## src/rtl/ahb_arbiter_2to1.sv

```systemverilog
// ahb_arbiter_2to1
// Shares one downstream AHB-Lite slave between two upstream AHB-Lite masters.
// Each accepted upstream address phase is parked in a per-port pending
// register. Pending requests are replayed downstream one at a time, with
// round-robin priority. The owning master is stalled through its hready until
// the downstream data phase completes.
//
// Ports:
//   clk, rst           rising-edge clock, synchronous active-high reset
//   s0_* / s1_*        upstream AHB slave ports (hsel, hwrite, htrans, hsize,
//                      haddr, hwdata in; hrdata, hready, hresp out)
//   m_*                downstream AHB master port (hsel, hwrite, htrans, hsize,
//                      haddr, hwdata out; hrdata, hready, hresp in)
module ahb_arbiter_2to1 #(
  parameter int DATA_WIDTH = 32,
  parameter int ADDR_WIDTH = 32
) (
  input  logic                  clk,
  input  logic                  rst,
  input  logic                  s0_hsel,
  input  logic                  s0_hwrite,
  input  logic [1:0]            s0_htrans,
  input  logic [2:0]            s0_hsize,
  input  logic [ADDR_WIDTH-1:0] s0_haddr,
  input  logic [DATA_WIDTH-1:0] s0_hwdata,
  output logic [DATA_WIDTH-1:0] s0_hrdata,
  output logic                  s0_hready,
  output logic                  s0_hresp,
  input  logic                  s1_hsel,
  input  logic                  s1_hwrite,
  input  logic [1:0]            s1_htrans,
  input  logic [2:0]            s1_hsize,
  input  logic [ADDR_WIDTH-1:0] s1_haddr,
  input  logic [DATA_WIDTH-1:0] s1_hwdata,
  output logic [DATA_WIDTH-1:0] s1_hrdata,
  output logic                  s1_hready,
  output logic                  s1_hresp,
  output logic                  m_hsel,
  output logic                  m_hwrite,
  output logic [1:0]            m_htrans,
  output logic [2:0]            m_hsize,
  output logic [ADDR_WIDTH-1:0] m_haddr,
  output logic [DATA_WIDTH-1:0] m_hwdata,
  input  logic [DATA_WIDTH-1:0] m_hrdata,
  input  logic                  m_hready,
  input  logic                  m_hresp
);

  typedef enum logic [1:0] {
    ST_IDLE = 2'd0,
    ST_ADDR = 2'd1,
    ST_DATA = 2'd2
  } state_e;

  state_e                     state_q, state_d;
  logic                       gnt_q, gnt_d;
  logic                       last_q, last_d;
  logic [1:0]                 pend_q, pend_d;
  logic [1:0]                 pwrite_q, pwrite_d;
  logic [1:0][2:0]            psize_q, psize_d;
  logic [1:0][ADDR_WIDTH-1:0] paddr_q, paddr_d;

  // Upstream ports gathered into arrays so both are handled by one loop.
  logic [1:0]                 hsel_in, hwrite_in;
  logic [1:0][1:0]            htrans_in;
  logic [1:0][2:0]            hsize_in;
  logic [1:0][ADDR_WIDTH-1:0] haddr_in;
  logic [1:0][DATA_WIDTH-1:0] hwdata_in;
  logic [1:0]                 hready_int;
  logic [1:0]                 accept;
  logic                       xfer_done;

  assign hsel_in   = {s1_hsel, s0_hsel};
  assign hwrite_in = {s1_hwrite, s0_hwrite};
  assign htrans_in = {s1_htrans, s0_htrans};
  assign hsize_in  = {s1_hsize, s0_hsize};
  assign haddr_in  = {s1_haddr, s0_haddr};
  assign hwdata_in = {s1_hwdata, s0_hwdata};
  assign xfer_done = (state_q == ST_DATA) && m_hready;

  // Upstream ready: a pending port is only released on its own final data beat.
  always_comb begin
    hready_int = 2'b11;
    accept     = 2'b00;
    for (int n = 0; n < 2; n++) begin
      if (pend_q[n]) begin
        hready_int[n] = xfer_done && (gnt_q == 1'(n));
      end else begin
        hready_int[n] = 1'b1;
      end
      accept[n] = hsel_in[n] && htrans_in[n][1] && hready_int[n];
    end
  end

  // Pending registers: a new acceptance wins over the clear, so a port can
  // re-arm in the very cycle its previous response completes.
  always_comb begin
    pend_d   = pend_q;
    pwrite_d = pwrite_q;
    psize_d  = psize_q;
    paddr_d  = paddr_q;
    for (int n = 0; n < 2; n++) begin
      if (accept[n]) begin
        pend_d[n]   = 1'b1;
        pwrite_d[n] = hwrite_in[n];
        psize_d[n]  = hsize_in[n];
        paddr_d[n]  = haddr_in[n];
      end else if (xfer_done && (gnt_q == 1'(n))) begin
        pend_d[n] = 1'b0;
      end else begin
        pend_d[n] = pend_q[n];
      end
    end
  end

  // Grant FSM next state; on a tie the port not granted last time wins.
  always_comb begin
    state_d = state_q;
    gnt_d   = gnt_q;
    last_d  = last_q;
    case (state_q)
      ST_IDLE: begin
        if (pend_q != 2'b00) begin
          if (pend_q == 2'b11) begin
            gnt_d = ~last_q;
          end else begin
            // exactly one pending: bit 1 set means port 1
            gnt_d = pend_q[1];
          end
          last_d  = gnt_d;
          state_d = ST_ADDR;
        end else begin
          state_d = ST_IDLE;
        end
      end
      ST_ADDR: begin
        if (m_hready) begin
          state_d = ST_DATA;
        end else begin
          state_d = ST_ADDR;
        end
      end
      ST_DATA: begin
        if (m_hready) begin
          state_d = ST_IDLE;
        end else begin
          state_d = ST_DATA;
        end
      end
      default: begin
        state_d = ST_IDLE;
      end
    endcase
  end

  // Output decode; reset forces the idle values even before the flops settle.
  always_comb begin
    s0_hready = 1'b1;
    s1_hready = 1'b1;
    s0_hresp  = 1'b0;
    s1_hresp  = 1'b0;
    s0_hrdata = {DATA_WIDTH{1'b0}};
    s1_hrdata = {DATA_WIDTH{1'b0}};
    m_hsel    = 1'b0;
    m_htrans  = 2'b00;
    m_hwrite  = 1'b0;
    m_hsize   = 3'b000;
    m_haddr   = {ADDR_WIDTH{1'b0}};
    m_hwdata  = {DATA_WIDTH{1'b0}};
    if (!rst) begin
      s0_hready = hready_int[0];
      s1_hready = hready_int[1];
      case (state_q)
        ST_ADDR: begin
          m_hsel   = 1'b1;
          m_htrans = 2'b10;
          m_hwrite = pwrite_q[gnt_q];
          m_hsize  = psize_q[gnt_q];
          m_haddr  = paddr_q[gnt_q];
        end
        ST_DATA: begin
          // upstream master holds hwdata while stalled, so pass it straight on
          m_hwdata = hwdata_in[gnt_q];
          if (gnt_q) begin
            s1_hrdata = m_hrdata;
            s1_hresp  = m_hresp;
          end else begin
            s0_hrdata = m_hrdata;
            s0_hresp  = m_hresp;
          end
        end
        default: begin
          m_hsel = 1'b0;
        end
      endcase
    end else begin
      s0_hready = 1'b1;
      s1_hready = 1'b1;
    end
  end

  // State and pending registers.
  always_ff @(posedge clk) begin
    if (rst) begin
      state_q  <= ST_IDLE;
      gnt_q    <= 1'b0;
      last_q   <= 1'b1;
      pend_q   <= 2'b00;
      pwrite_q <= 2'b00;
      psize_q  <= {2{3'b000}};
      paddr_q  <= {2{{ADDR_WIDTH{1'b0}}}};
    end else begin
      state_q  <= state_d;
      gnt_q    <= gnt_d;
      last_q   <= last_d;
      pend_q   <= pend_d;
      pwrite_q <= pwrite_d;
      psize_q  <= psize_d;
      paddr_q  <= paddr_d;
    end
  end

endmodule
```

## config.mk

```make
export PLATFORM = ihp-sg13g2
export DESIGN_NAME = ahb_arbiter_2to1
export DESIGN_NICKNAME = d
export VERILOG_FILES = /design/src/rtl/ahb_arbiter_2to1.sv
export SDC_FILE = /design/constraint.sdc
export NUM_CORES = 1
export LEC_CHECK = 0
export ABC_AREA = 1
export BUFFER_PORTS_ARGS = -buffer_cell sg13g2_buf_1
export CORE_ASPECT_RATIO = 1.5
export CORE_MARGIN = 24
export CORE_UTILIZATION = 35
export CTS_CLUSTER_SIZE = 6
export DETAILED_ROUTE_END_ITERATION = 8
export GPL_ROUTABILITY_DRIVEN = 1
export HOLD_SLACK_MARGIN = 0.05
export PLACE_DENSITY = 0.71
export SLEW_MARGIN = 20
export SYNTH_ARGS = -nofsm -noshare
export SYNTH_HDL_FRONTEND = slang
export SYNTH_SLANG_ARGS = --single-unit
```

## constraint.sdc

```tcl
create_clock -name clk -period 2.43 [get_ports clk]
set_input_delay 0.1215 -clock clk [delete_from_list [all_inputs] [get_ports clk]]
set_output_delay 0.1215 -clock clk [all_outputs]
set_load 0.05 [all_outputs]
```

==> results of run 1 <==
-- routing by layer --
| layer | global-route usage (%) | up-vias | wire (um) |
|---|---|---|---|
| Metal5 | 0 | - | 0 |
| Metal4 | 0 | 0 | 757 |
| Metal3 | 11.85 | 114 | 12440 |
| Metal2 | 22.43 | 2697 | 18430 |
| Metal1 | - | 3547 | - |
-- state kept, by name, summed over array words and instances (netlist names) --
name and count:
pwrite_q 2, psize_q 6, last_q 1, paddr_q 64, pend_q 2, gnt_q 1
state_q 2
-- worst max path at each step --
| stage | end | slack [ps] | depth (start not counted) |
|---|---|---|---|
| 2_1_floorplan | m_haddr[10] | 1000 | 6 |
| 3_3_place_gp | s0_hrdata[30] | 820 | 8 |
| 3_5_place_dp | s0_hrdata[27] | 770 | 8 |
| 4_1_cts | m_haddr[12] | 540 | 8 |
| 5_1_grt | m_haddr[10] | 380 | 8 |
| 6_report | m_haddr[12] | 570 | 8 |
-- cells by family after synthesis --
family,after synthesis
buffers and inverters,216
other,2
DFF,78
and+or+nand+nor,513
AOI/OAI and AO/OA,75
-- power groups by stage --
stage / clock, mW / sequential (mW) / combinational (mW)
2_1_floorplan: 0 / 1.87 / 0.466
3_3_place_gp: 0 / 1.88 / 0.604
3_5_place_dp: 0 / 1.88 / 0.615
4_1_cts: 1.45 / 1.87 / 0.623
5_1_grt: 1.50 / 1.87 / 0.690
6_report: 1.41 / 1.87 / 0.620
-- area by class of cell --
type,instances,share of cell area (%)
Multi-Input combinational cell,588,35.99
Sequential cell,78,26.14
Timing Repair Buffer,411,23.07
Inverter,149,5.672
Clock buffer,17,5.126
Tie cell,79,3.922
Clock inverter,2,0.07447
-- placed cells by master (no fill, tap or decap), drive strengths merged --
cell type	Yosys	routed
nor3	66	66
nand2	184	184
o21ai	4	4
buf	67	423
nor2	76	76
inv	149	151
dlygate4sd3	0	5
a21oi	71	71
nor2b	72	72
nand3	78	78
tiehi	1	78
dfrbpq	78	78
nand2b	37	37
tielo	1	1
==> qor.yml, run 1 <==
critical_path:
  slowest_delay_ps: 210
  r2r-start: "gnt_q$_SDFFE_PP0P_"
  rr_worst_depth: 8
  cp.arrival_ps: 1740
  startpoint: "gnt_q$_SDFFE_PP0P_"
  worst_ep_required_time_ps: 2310
  start_kind: "flip-flop"
  crit_slowest_cell: "dfrbpq_1"
  critical_path_class: "reg -> out"
  cp_top_family: "buffers and inverters"
  cp_cell_sequence: "buf_1 -> buf_1 -> buf_1 -> buf_1 -> buf_1 -> a21oi_1 -> nor2_1 -> buf_1"
  worstSetupEndpointType: "primary output"
  critical_path_buf_inv_count: 6
  cp_common_cell: "buf_1"
  r2r_setup_slack_ps: 820
  path_max_fanout: 8
  r2r-end: "paddr_q[33]$_SDFFE_PP0P_"
sta:
  min_period_over_period_pct: 76.44
  rsz0062_at_grt: "no"
  tightest_slew_ps: 300.1
  fmax_mhz: 538.4
  tns_ps: 0
  drv_fanout: 1
  timing.final.max_slew_violations: 0
  finalHoldViolCount: 0
  fin_crit_ps: 1857
  setup_viol: 0
  slew_headroom_pct: 88.03
  skew_ps: 2.197
  fin_hold_ws_ps: 76.09
  fin_ws_ps: 572.6
layout:
  diodes: 0
  fin_util_pct: 48.28
  drive_above_1_share_pct: 10.57
  fillers: 1912
  instances_no_fill: 1324
  fin_nets: 1502
  register_area_um2: 3821
  syn2layout_area_growth_pct: 35.71
  multiInputGateArea_um2: 5262
  stdcell_area_um2: 14620
synth:
  yosys.area_share.simple_pct: 42.53
  yosys.area.top_type: "dfrbpq_1"
  ys_seq_elements: 78
  syn-instance-count: 884
  synth_cell_type_count: 23
  synth_mux_area_share_pct: 0
  avgSynthCellArea_um2: 12.19
  yosysWarnings: 1
  yosysMostFrequentCell: "nand2_1"
  synth-seq-area-share_pct: 35.47
  syn_area_um2: 10770
  synth_comb_area_leader: "simple AND/OR/NAND/NOR gates"
  synth_area_leaders: "dfrbpq_1, nand2_1, inv_1"
  synth_compound_area_share_pct: 6.316
  synthXorXnorAreaFrac_pct: 0
  ys_top_cells_by_count: "nand2_1, inv_1, dfrbpq_1, nand3_1, nor2_1"
  synth_ff_type: "dfrbpq_1"
  netlist.area_leader.share_pct: 35.47
placement:
  hpwl_um: 27160
  place_congestion: 0.5812
  dp_cells: 1300
  place_ws_ps: 766.7
  dpl_cell_area_um2: 13780
  io_buffers: 313
clocking:
  postCtsHoldBufs: 5
  htree_levels: 4
  clk_pin_slew_worst_paths_ps: 30
  tritoncts: "done"
  cts_buffers: 17
  cts_resized: 0
  clock_sinks: 78
  clk_path_buf_depth: 2
  clockRootBuffer: "buf_8"
  clk-insertion-delay-late_ps: 290
  postCtsSetupRepairBufs: 0
grt:
  grt_pass1_wl_um: 46020
  grt_max_degree: 17
  track_usage_pct: 8.287
  antenna_found_initial: 0
  grt_pass1_vias: 6463
  gr-total-overflow: 0
worst_hold_path:
  min_from: "rst"
  min_delay_worst_endpoint: "pend_q[1]$_SDFFE_PP0P_"
  holdCritPathClass: "in -> reg"
  hold_depth: 2
routing:
  wire_per_inst_um: 23.88
  vias: 6358
  drc: 0
  vias_per_cell: 4.802
  ant_nets: 0
  drt_first_pass_iters: 4
  drt-initial-drc-count: 297
  routed_wl_um: 31620
power_and_ir_drop:
  netSwitchingPower_mw: 0.8117
  p_leak_nw: 1046
  p_total_mw: 3.895
  irDropWorstVdd_mv: 12.34
  swShare_pct: 20.84
  power_frac_clock_pct: 36.2
  intPower_mw: 3.082
  p_comb_share_pct: 15.9
  seqPwrFrac_pct: 47.9
  powerDensity_nw_per_um2: 266.4
run:
  max_cap_viol_count: 0
die:
  fp.dieArea_um2: 50270
  die_w_um: 191.2
  rows: 56
  start_util_pct: 35.58
  dieHeight_um: 262.9
  num_tap_cells: 0
  io_pins: 317
  coreArea_um2: 30280
outcome:
  status: "finished with violations"
  violations: "fanout limit"
(Power assumes the default switching activity.)
==> run 2: changes to the inputs <==
ABC_AREA = 0   (was 1)
PLACE_DENSITY = 0.7   (was 0.71)
clock period = 1.69 ns   (was 2.43 ns; I/O delays follow)
==> qor.yml, run 2 <==
routing:
  wl_metal2_um: 21880  # +19%
  drt_first_pass_iters: 7  # +3
  vias_per_cell: 6.125  # +28%
  wl_metal4_um: 3012  # +300%
  metal3_length_um: 21150  # +70%
  routed_wl_um: 46090  # +46%
  vias: 9579  # +51%
  drt-initial-drc-count: 819  # +180%
  drc: 0  # unchanged
  ant_nets: 0  # unchanged
  wire_per_inst_um: 29.47  # +23%
layout:
  largest_reg_flops: 64  # unchanged
  diodes: 0  # unchanged
  syn2layout_area_growth_pct: 49.93
  layout_common_cells: "buf_1, nand4_1, buf_8"
  fillers: 2218  # +16%
  instances_no_fill: 1564  # +18%
  drive_above_1_share_pct: 12.15  # +1.6 points
  reg.largest.list: "paddr_q: 64 flops, psize_q: 6 flops"
  largest-register: "paddr_q"
  final_common_cell: "buf_1"
  fin_nets: 1742  # +16%
die:
  start_util_pct: 35.45  # -0.13 points
  io_pins: 317  # unchanged
  rows: 63  # +13%
  num_tap_cells: 0  # unchanged
  fp.dieArea_um2: 60390  # +20%
  dieHeight_um: 289.2  # +10%
  die_w_um: 208.8  # +9.2%
  coreArea_um2: 38290  # +26%
critical_path:
  critical_path_class: "reg -> out"
  r2r-start: "state_q[1]$_SDFF_PP0_"
  worst_ep_required_time_ps: 1610  # -700 ps
  startpoint: "gnt_q$_SDFFE_PP0P_"
  cp.arrival_ps: 1480  # -260 ps
  path_max_fanout: 8  # unchanged
  start_kind: "flip-flop"
  worstSetupEndpointType: "primary output"
synth:
  synth-seq-area-share_pct: 28.15  # -7.3 points
  netlist.area_leader.share_pct: 28.15  # -7.3 points
  syn_area_um2: 13580  # +26%
  avgSynthCellArea_um2: 13.18  # +8.2%
  synth_ff_type: "dfrbpq_1"
  yosysMostFrequentCell: "nand4_1"
  yosysWarnings: 1  # unchanged
  ys_top_cells_by_count: "nand4_1, and2_1, dfrbpq_1"
  syn-instance-count: 1030  # +17%
  synth_cell_type_count: 28  # +22%
  ys_seq_elements: 78  # unchanged
  synth_area_leaders: "dfrbpq_1, nand4_1, and2_1"
  yosys.area.top_type: "dfrbpq_1"
power_and_ir_drop:
  irDropWorstVdd_mv: 6.136  # -50%
  powerDensity_nw_per_um2: 284.9  # +6.9%
  p_leak_nw: 1299  # +24%
sta:
  drv_fanout: 1  # unchanged
  tns_ps: 0  # unchanged
  skew_ps: 6.062  # +3.866 ps
  fin_crit_ps: 1569
  slew_headroom_pct: 86.90  # -1.1 points
  timing.final.max_slew_violations: 0  # unchanged
  setup_viol: 0  # unchanged
  rsz0062_at_grt: "no"
  tightest_slew_ps: 328.4  # +28.33 ps
  min_period_over_period_pct: 92.84
  fmax_mhz: 637.3
  finalHoldViolCount: 0  # unchanged
outcome:
  violations: "fanout limit"
  status: "finished with violations"
grt:
  grt_pass1_wl_um: 68040  # +48%
  gr-total-overflow: 0  # unchanged
  antenna_found_initial: 0  # unchanged
  grt_max_degree: 17  # unchanged
  track_usage_pct: 9.875  # +1.6 points
  grt_pass1_vias: 9042  # +40%
clocking:
  clk_pin_slew_worst_paths_ps: 30  # about the same
  clk_path_buf_depth: 2  # unchanged
  clock_sinks: 78  # unchanged
  htree_levels: 4  # unchanged
  postCtsSetupRepairBufs: 0  # unchanged
  tritoncts: "done"
  cts_buffers: 17  # unchanged
  clockRootBuffer: "buf_8"
  clk-insertion-delay-late_ps: 300  # about the same
run:
  max_cap_viol_count: 0  # unchanged
worst_hold_path:
  min_from: "s1_haddr[13]"
  holdCritPathClass: "in -> reg"
placement:
  io_buffers: 313  # unchanged
  dp_cells: 1494  # +15%
  place_congestion: 0.6375  # +9.7%
  hpwl_um: 39200  # +44%
-- run 2: layer usage --
| layer | GRT usage, % | up-vias | part of all wire, % |
|---|---|---|---|
| Metal2 | 24.30 | 4372 | 47 |
| Metal1 | - | 4783 | - |
| Metal3 | 15.48 | 418 | 46 |
| Metal4 | 0.7301 | 6 | 6.5 |
| Metal5 | 0 | - | 0.10 |
-- run 2: power by group --
part | switching, mW | internal, mW | total (mW)
sequential | 0.0721 | 2.64 | 2.71
combinational | 0.574 | 0.458 | 1.03
clock | 0.633 | 1.42 | 2.05
-- run 2: what timing repair did --
action | 4_1_cts | 5_1_grt
resized for setup | 0 | 3
hold buffers | 49 | 2
endpoints found under the hold margin | 49 | 2
endpoints found under the setup margin | 0 | 7
-- run 2: worst paths after layout --
check | endpoint | slack [ps] | cells after the start
worst min-delay path | paddr_q[45]$_SDFFE_PP0P_ | 60 | 3
worst max register to register | paddr_q[23]$_SDFFE_PP0P_ | 300 | 6
worst max-delay path | m_haddr[5] | 120 | 7
worst min register to register | state_q[0]$_SDFF_PP0_ | 340 | 1
-- run 2: cell families after synthesis --
kind of cell           count (synthesis)  share of synthesized area (%)
AOI/OAI and AO/OA                    148                          11.87
other                                  2                         0.1069
buffers and inverters                143                          11.72
and+or+nand+nor                      659                          48.16
DFF                                   78                          28.15
-- run 2: critical path, stage by stage, from the launching register on --
cell and delay, ps:
dfrbpq_1 230, inv_2 80, buf_1 160, buf_1 190
buf_1 190, a21oi_1 100, nor2_1 120, buf_8 130
-- run 2: cell type report --
type,count,area (um2),area share [%]
inverter,5,36.29,0.1783
clock inverter,2,10.89,0.05349
clock buffer,17,749.3,3.682
timing repair buffer,576,7014,34.46
tie,79,573.4,2.817
multi-input combinational,807,8148,40.03
sequential,78,3821,18.77
-- run 2: stage by stage --
stage                     hold slack (ps)  util, %  worst slack [ps]  power (mW)  area [um2]
final                               61.68    53.15             120.9       5.799       20350
after global routing                64.91    53.15            0.6182       5.998       20350
after CTS                           50.18    53.05             31.36       5.813       20320
after detailed placement            319.2    48.98             258.1       3.675       18760
after global placement              318.7    48.98             261.8       3.652       18760
after floorplan                     220.4        -             524.3       3.314       14130
==> run 3: changes to the inputs <==
CTS_BUF_LIST = sg13g2_buf_8   (was unset)
==> qor.yml, run 3 (synthesis gave the netlist of run 2 again) <==
outcome:
  status: "finished with violations"
  violations: "fanout limit"
clocking:
  clock_sinks: 78  # unchanged
  cts_resized: 0  # unchanged
  postCtsHoldBufs: 0  # -100%
  postCtsSetupRepairBufs: 0  # unchanged
  clk-insertion-delay-late_ps: 230  # -70 ps
  htree_levels: 4  # unchanged
  clk_path_buf_depth: 2  # unchanged
  cts_buffers: 17  # unchanged
  clk_pin_slew_worst_paths_ps: 30  # about the same
  tritoncts: "done"
  clockRootBuffer: "buf_8"
sta:
  finalHoldViolCount: 0  # unchanged
  fmax_mhz: 645.4  # +1.3%
  tns_ps: 0  # unchanged
  slew_headroom_pct: 86.71  # -0.20 points
  skew_ps: 4.871  # -1.191 ps
  min_period_over_period_pct: 91.68  # -1.2 points
  fin_hold_ws_ps: 85.72  # +24.03 ps
  rsz0062_at_grt: "no"
  timing.final.max_slew_violations: 0  # unchanged
  tightest_slew_ps: 333.3  # +4.915 ps
  fin_crit_ps: 1549  # -19.63 ps
  drv_fanout: 1  # unchanged
  setup_viol: 0  # unchanged
layout:
  syn2layout_area_growth_pct: 41.19
  drive_above_1_share_pct: 12.36  # +0.21 points
  layout_common_cells: "buf_1, nand4_1, buf_8"
  final_common_cell: "buf_1"
  diodes: 0  # unchanged
  fin_nets: 1691  # -2.9%
  instances_no_fill: 1513  # -3.3%
  reg.largest.list: "paddr_q: 64 flops, psize_q: 6 flops"
  fin_util_pct: 50.05  # -3.1 points
  fillers: 2332  # +5.1%
  largest_reg_flops: 64  # unchanged
  largest-register: "paddr_q"
critical_path:
  rr_worst_depth: 6  # unchanged
  worstSetupEndpointType: "primary output"
  critical_path_class: "reg -> out"
  worst_ep_required_time_ps: 1610  # about the same
  cp_cell_sequence: "buf_1 -> buf_1 -> buf_1 -> buf_1 -> and2_1 -> a21oi_1 -> nor2_1 -> buf_8"
  path_max_fanout: 8  # unchanged
  r2r-end: "paddr_q[30]$_SDFFE_PP0P_"
  cp.arrival_ps: 1460  # -20 ps
  r2r-start: "state_q[1]$_SDFF_PP0_"
  cp_common_cell: "buf_1"
  r2r_setup_slack_ps: 320  # +20 ps
  startpoint: "gnt_q$_SDFFE_PP0P_"
  start_kind: "flip-flop"
  cp_top_family: "buffers and inverters"
  critical_path_buf_inv_count: 5  # unchanged
  crit_slowest_cell: "dfrbpq_1"
  slowest_delay_ps: 250  # +20 ps
routing:
  drt_first_pass_iters: 7  # unchanged
  wire_per_inst_um: 29.93  # +1.5%
  metal3_length_um: 21130  # about the same
  ant_nets: 0  # unchanged
  drc: 0  # unchanged
  wl_metal4_um: 2469  # -18%
  vias: 9316  # -2.7%
  wl_metal2_um: 21650  # -1.1%
  drt-initial-drc-count: 788  # -3.8%
  routed_wl_um: 45280  # -1.8%
  vias_per_cell: 6.157  # +0.53%
grt:
  grt_pass1_wl_um: 66560  # -2.2%
  grt_max_degree: 17  # unchanged
  gr-total-overflow: 0  # unchanged
  track_usage_pct: 9.693  # -0.18 points
  antenna_found_initial: 0  # unchanged
  grt_pass1_vias: 8753  # -3.2%
placement:
  dp_cells: 1494  # unchanged
  io_buffers: 313  # unchanged
  place_congestion: 0.6375  # unchanged
  hpwl_um: 39200  # unchanged
worst_hold_path:
  min_from: "s0_haddr[8]"
  hold_depth: 3  # unchanged
  min_delay_worst_endpoint: "paddr_q[8]$_SDFFE_PP0P_"
  holdCritPathClass: "in -> reg"
die:
  rows: 63  # unchanged
  start_util_pct: 35.45  # unchanged
  io_pins: 317  # unchanged
  coreArea_um2: 38290  # unchanged
  die_w_um: 208.8  # unchanged
  fp.dieArea_um2: 60390  # unchanged
  num_tap_cells: 0  # unchanged
  dieHeight_um: 289.2  # unchanged
run:
  max_cap_viol_count: 0  # unchanged
power_and_ir_drop:
  powerDensity_nw_per_um2: 256.6  # -9.9%
  irDropWorstVdd_mv: 5.523  # -10%
  p_leak_nw: 1339  # +3.1%
-- run 3: cell types whose count changed in the layout (fill, tap and decap cells not counted), sizes merged --
cell         delta
dlygate4sd3    -51
-- run 3: metal layers --
metal	vias up	global-route usage, %	part of all wire (%)
Metal1	4678	-	-
Metal2	4271	23.75	48
Metal3	364	15.42	47
Metal4	3	0.5297	5.5
Metal5	-	0	0.051
-- run 3: worst max path at each step --
stage,to,slack [ps],cells past startpoint
6_report,m_hwdata[23],140,8
5_1_grt,m_hwdata[23],3,8
4_1_cts,m_hwdata[23],110,8
3_5_place_dp,paddr_q[30]$_SDFFE_PP0P_,260,8
3_3_place_gp,pwrite_q[0]$_SDFFE_PP0P_,260,8
2_1_floorplan,m_hwdata[10],520,7
-- run 3: report_power, final --
group	internal [mW]	total, mW	switching (mW)
Sequential	2.64	2.71	0.0720
Combinational	0.393	0.951	0.557
Clock	0.735	1.25	0.518
Total	3.77	4.92	1.15
-- run 3: layout make-up --
cell class	count	area, um2	area share, %
inverter	5	36.29	0.1893
clock buffer	17	401.0	2.092
tie	79	573.4	2.991
sequential	78	3821	19.94
multi-input combinational	807	8148	42.51
timing repair buffer	525	6176	32.22
clock inverter	2	10.89	0.05680
-- run 3: metrics by stage --
stage                     worst slack [ps]  power [mW]  cell area [um2]
after floorplan                      524.3       3.314            14130
final                                140.6       4.918            19170
after CTS                            110.5       4.931            19170
after detailed placement             258.1       3.675            18760
after global placement               261.8       3.652            18760
after global routing                 3.298       5.107            19170
-- run 3: tightest hold or removal path: cells and delay by family --
kind / cells / cell delay, ps
simple gates: 2 / 120
buf+inv: 1 / 60
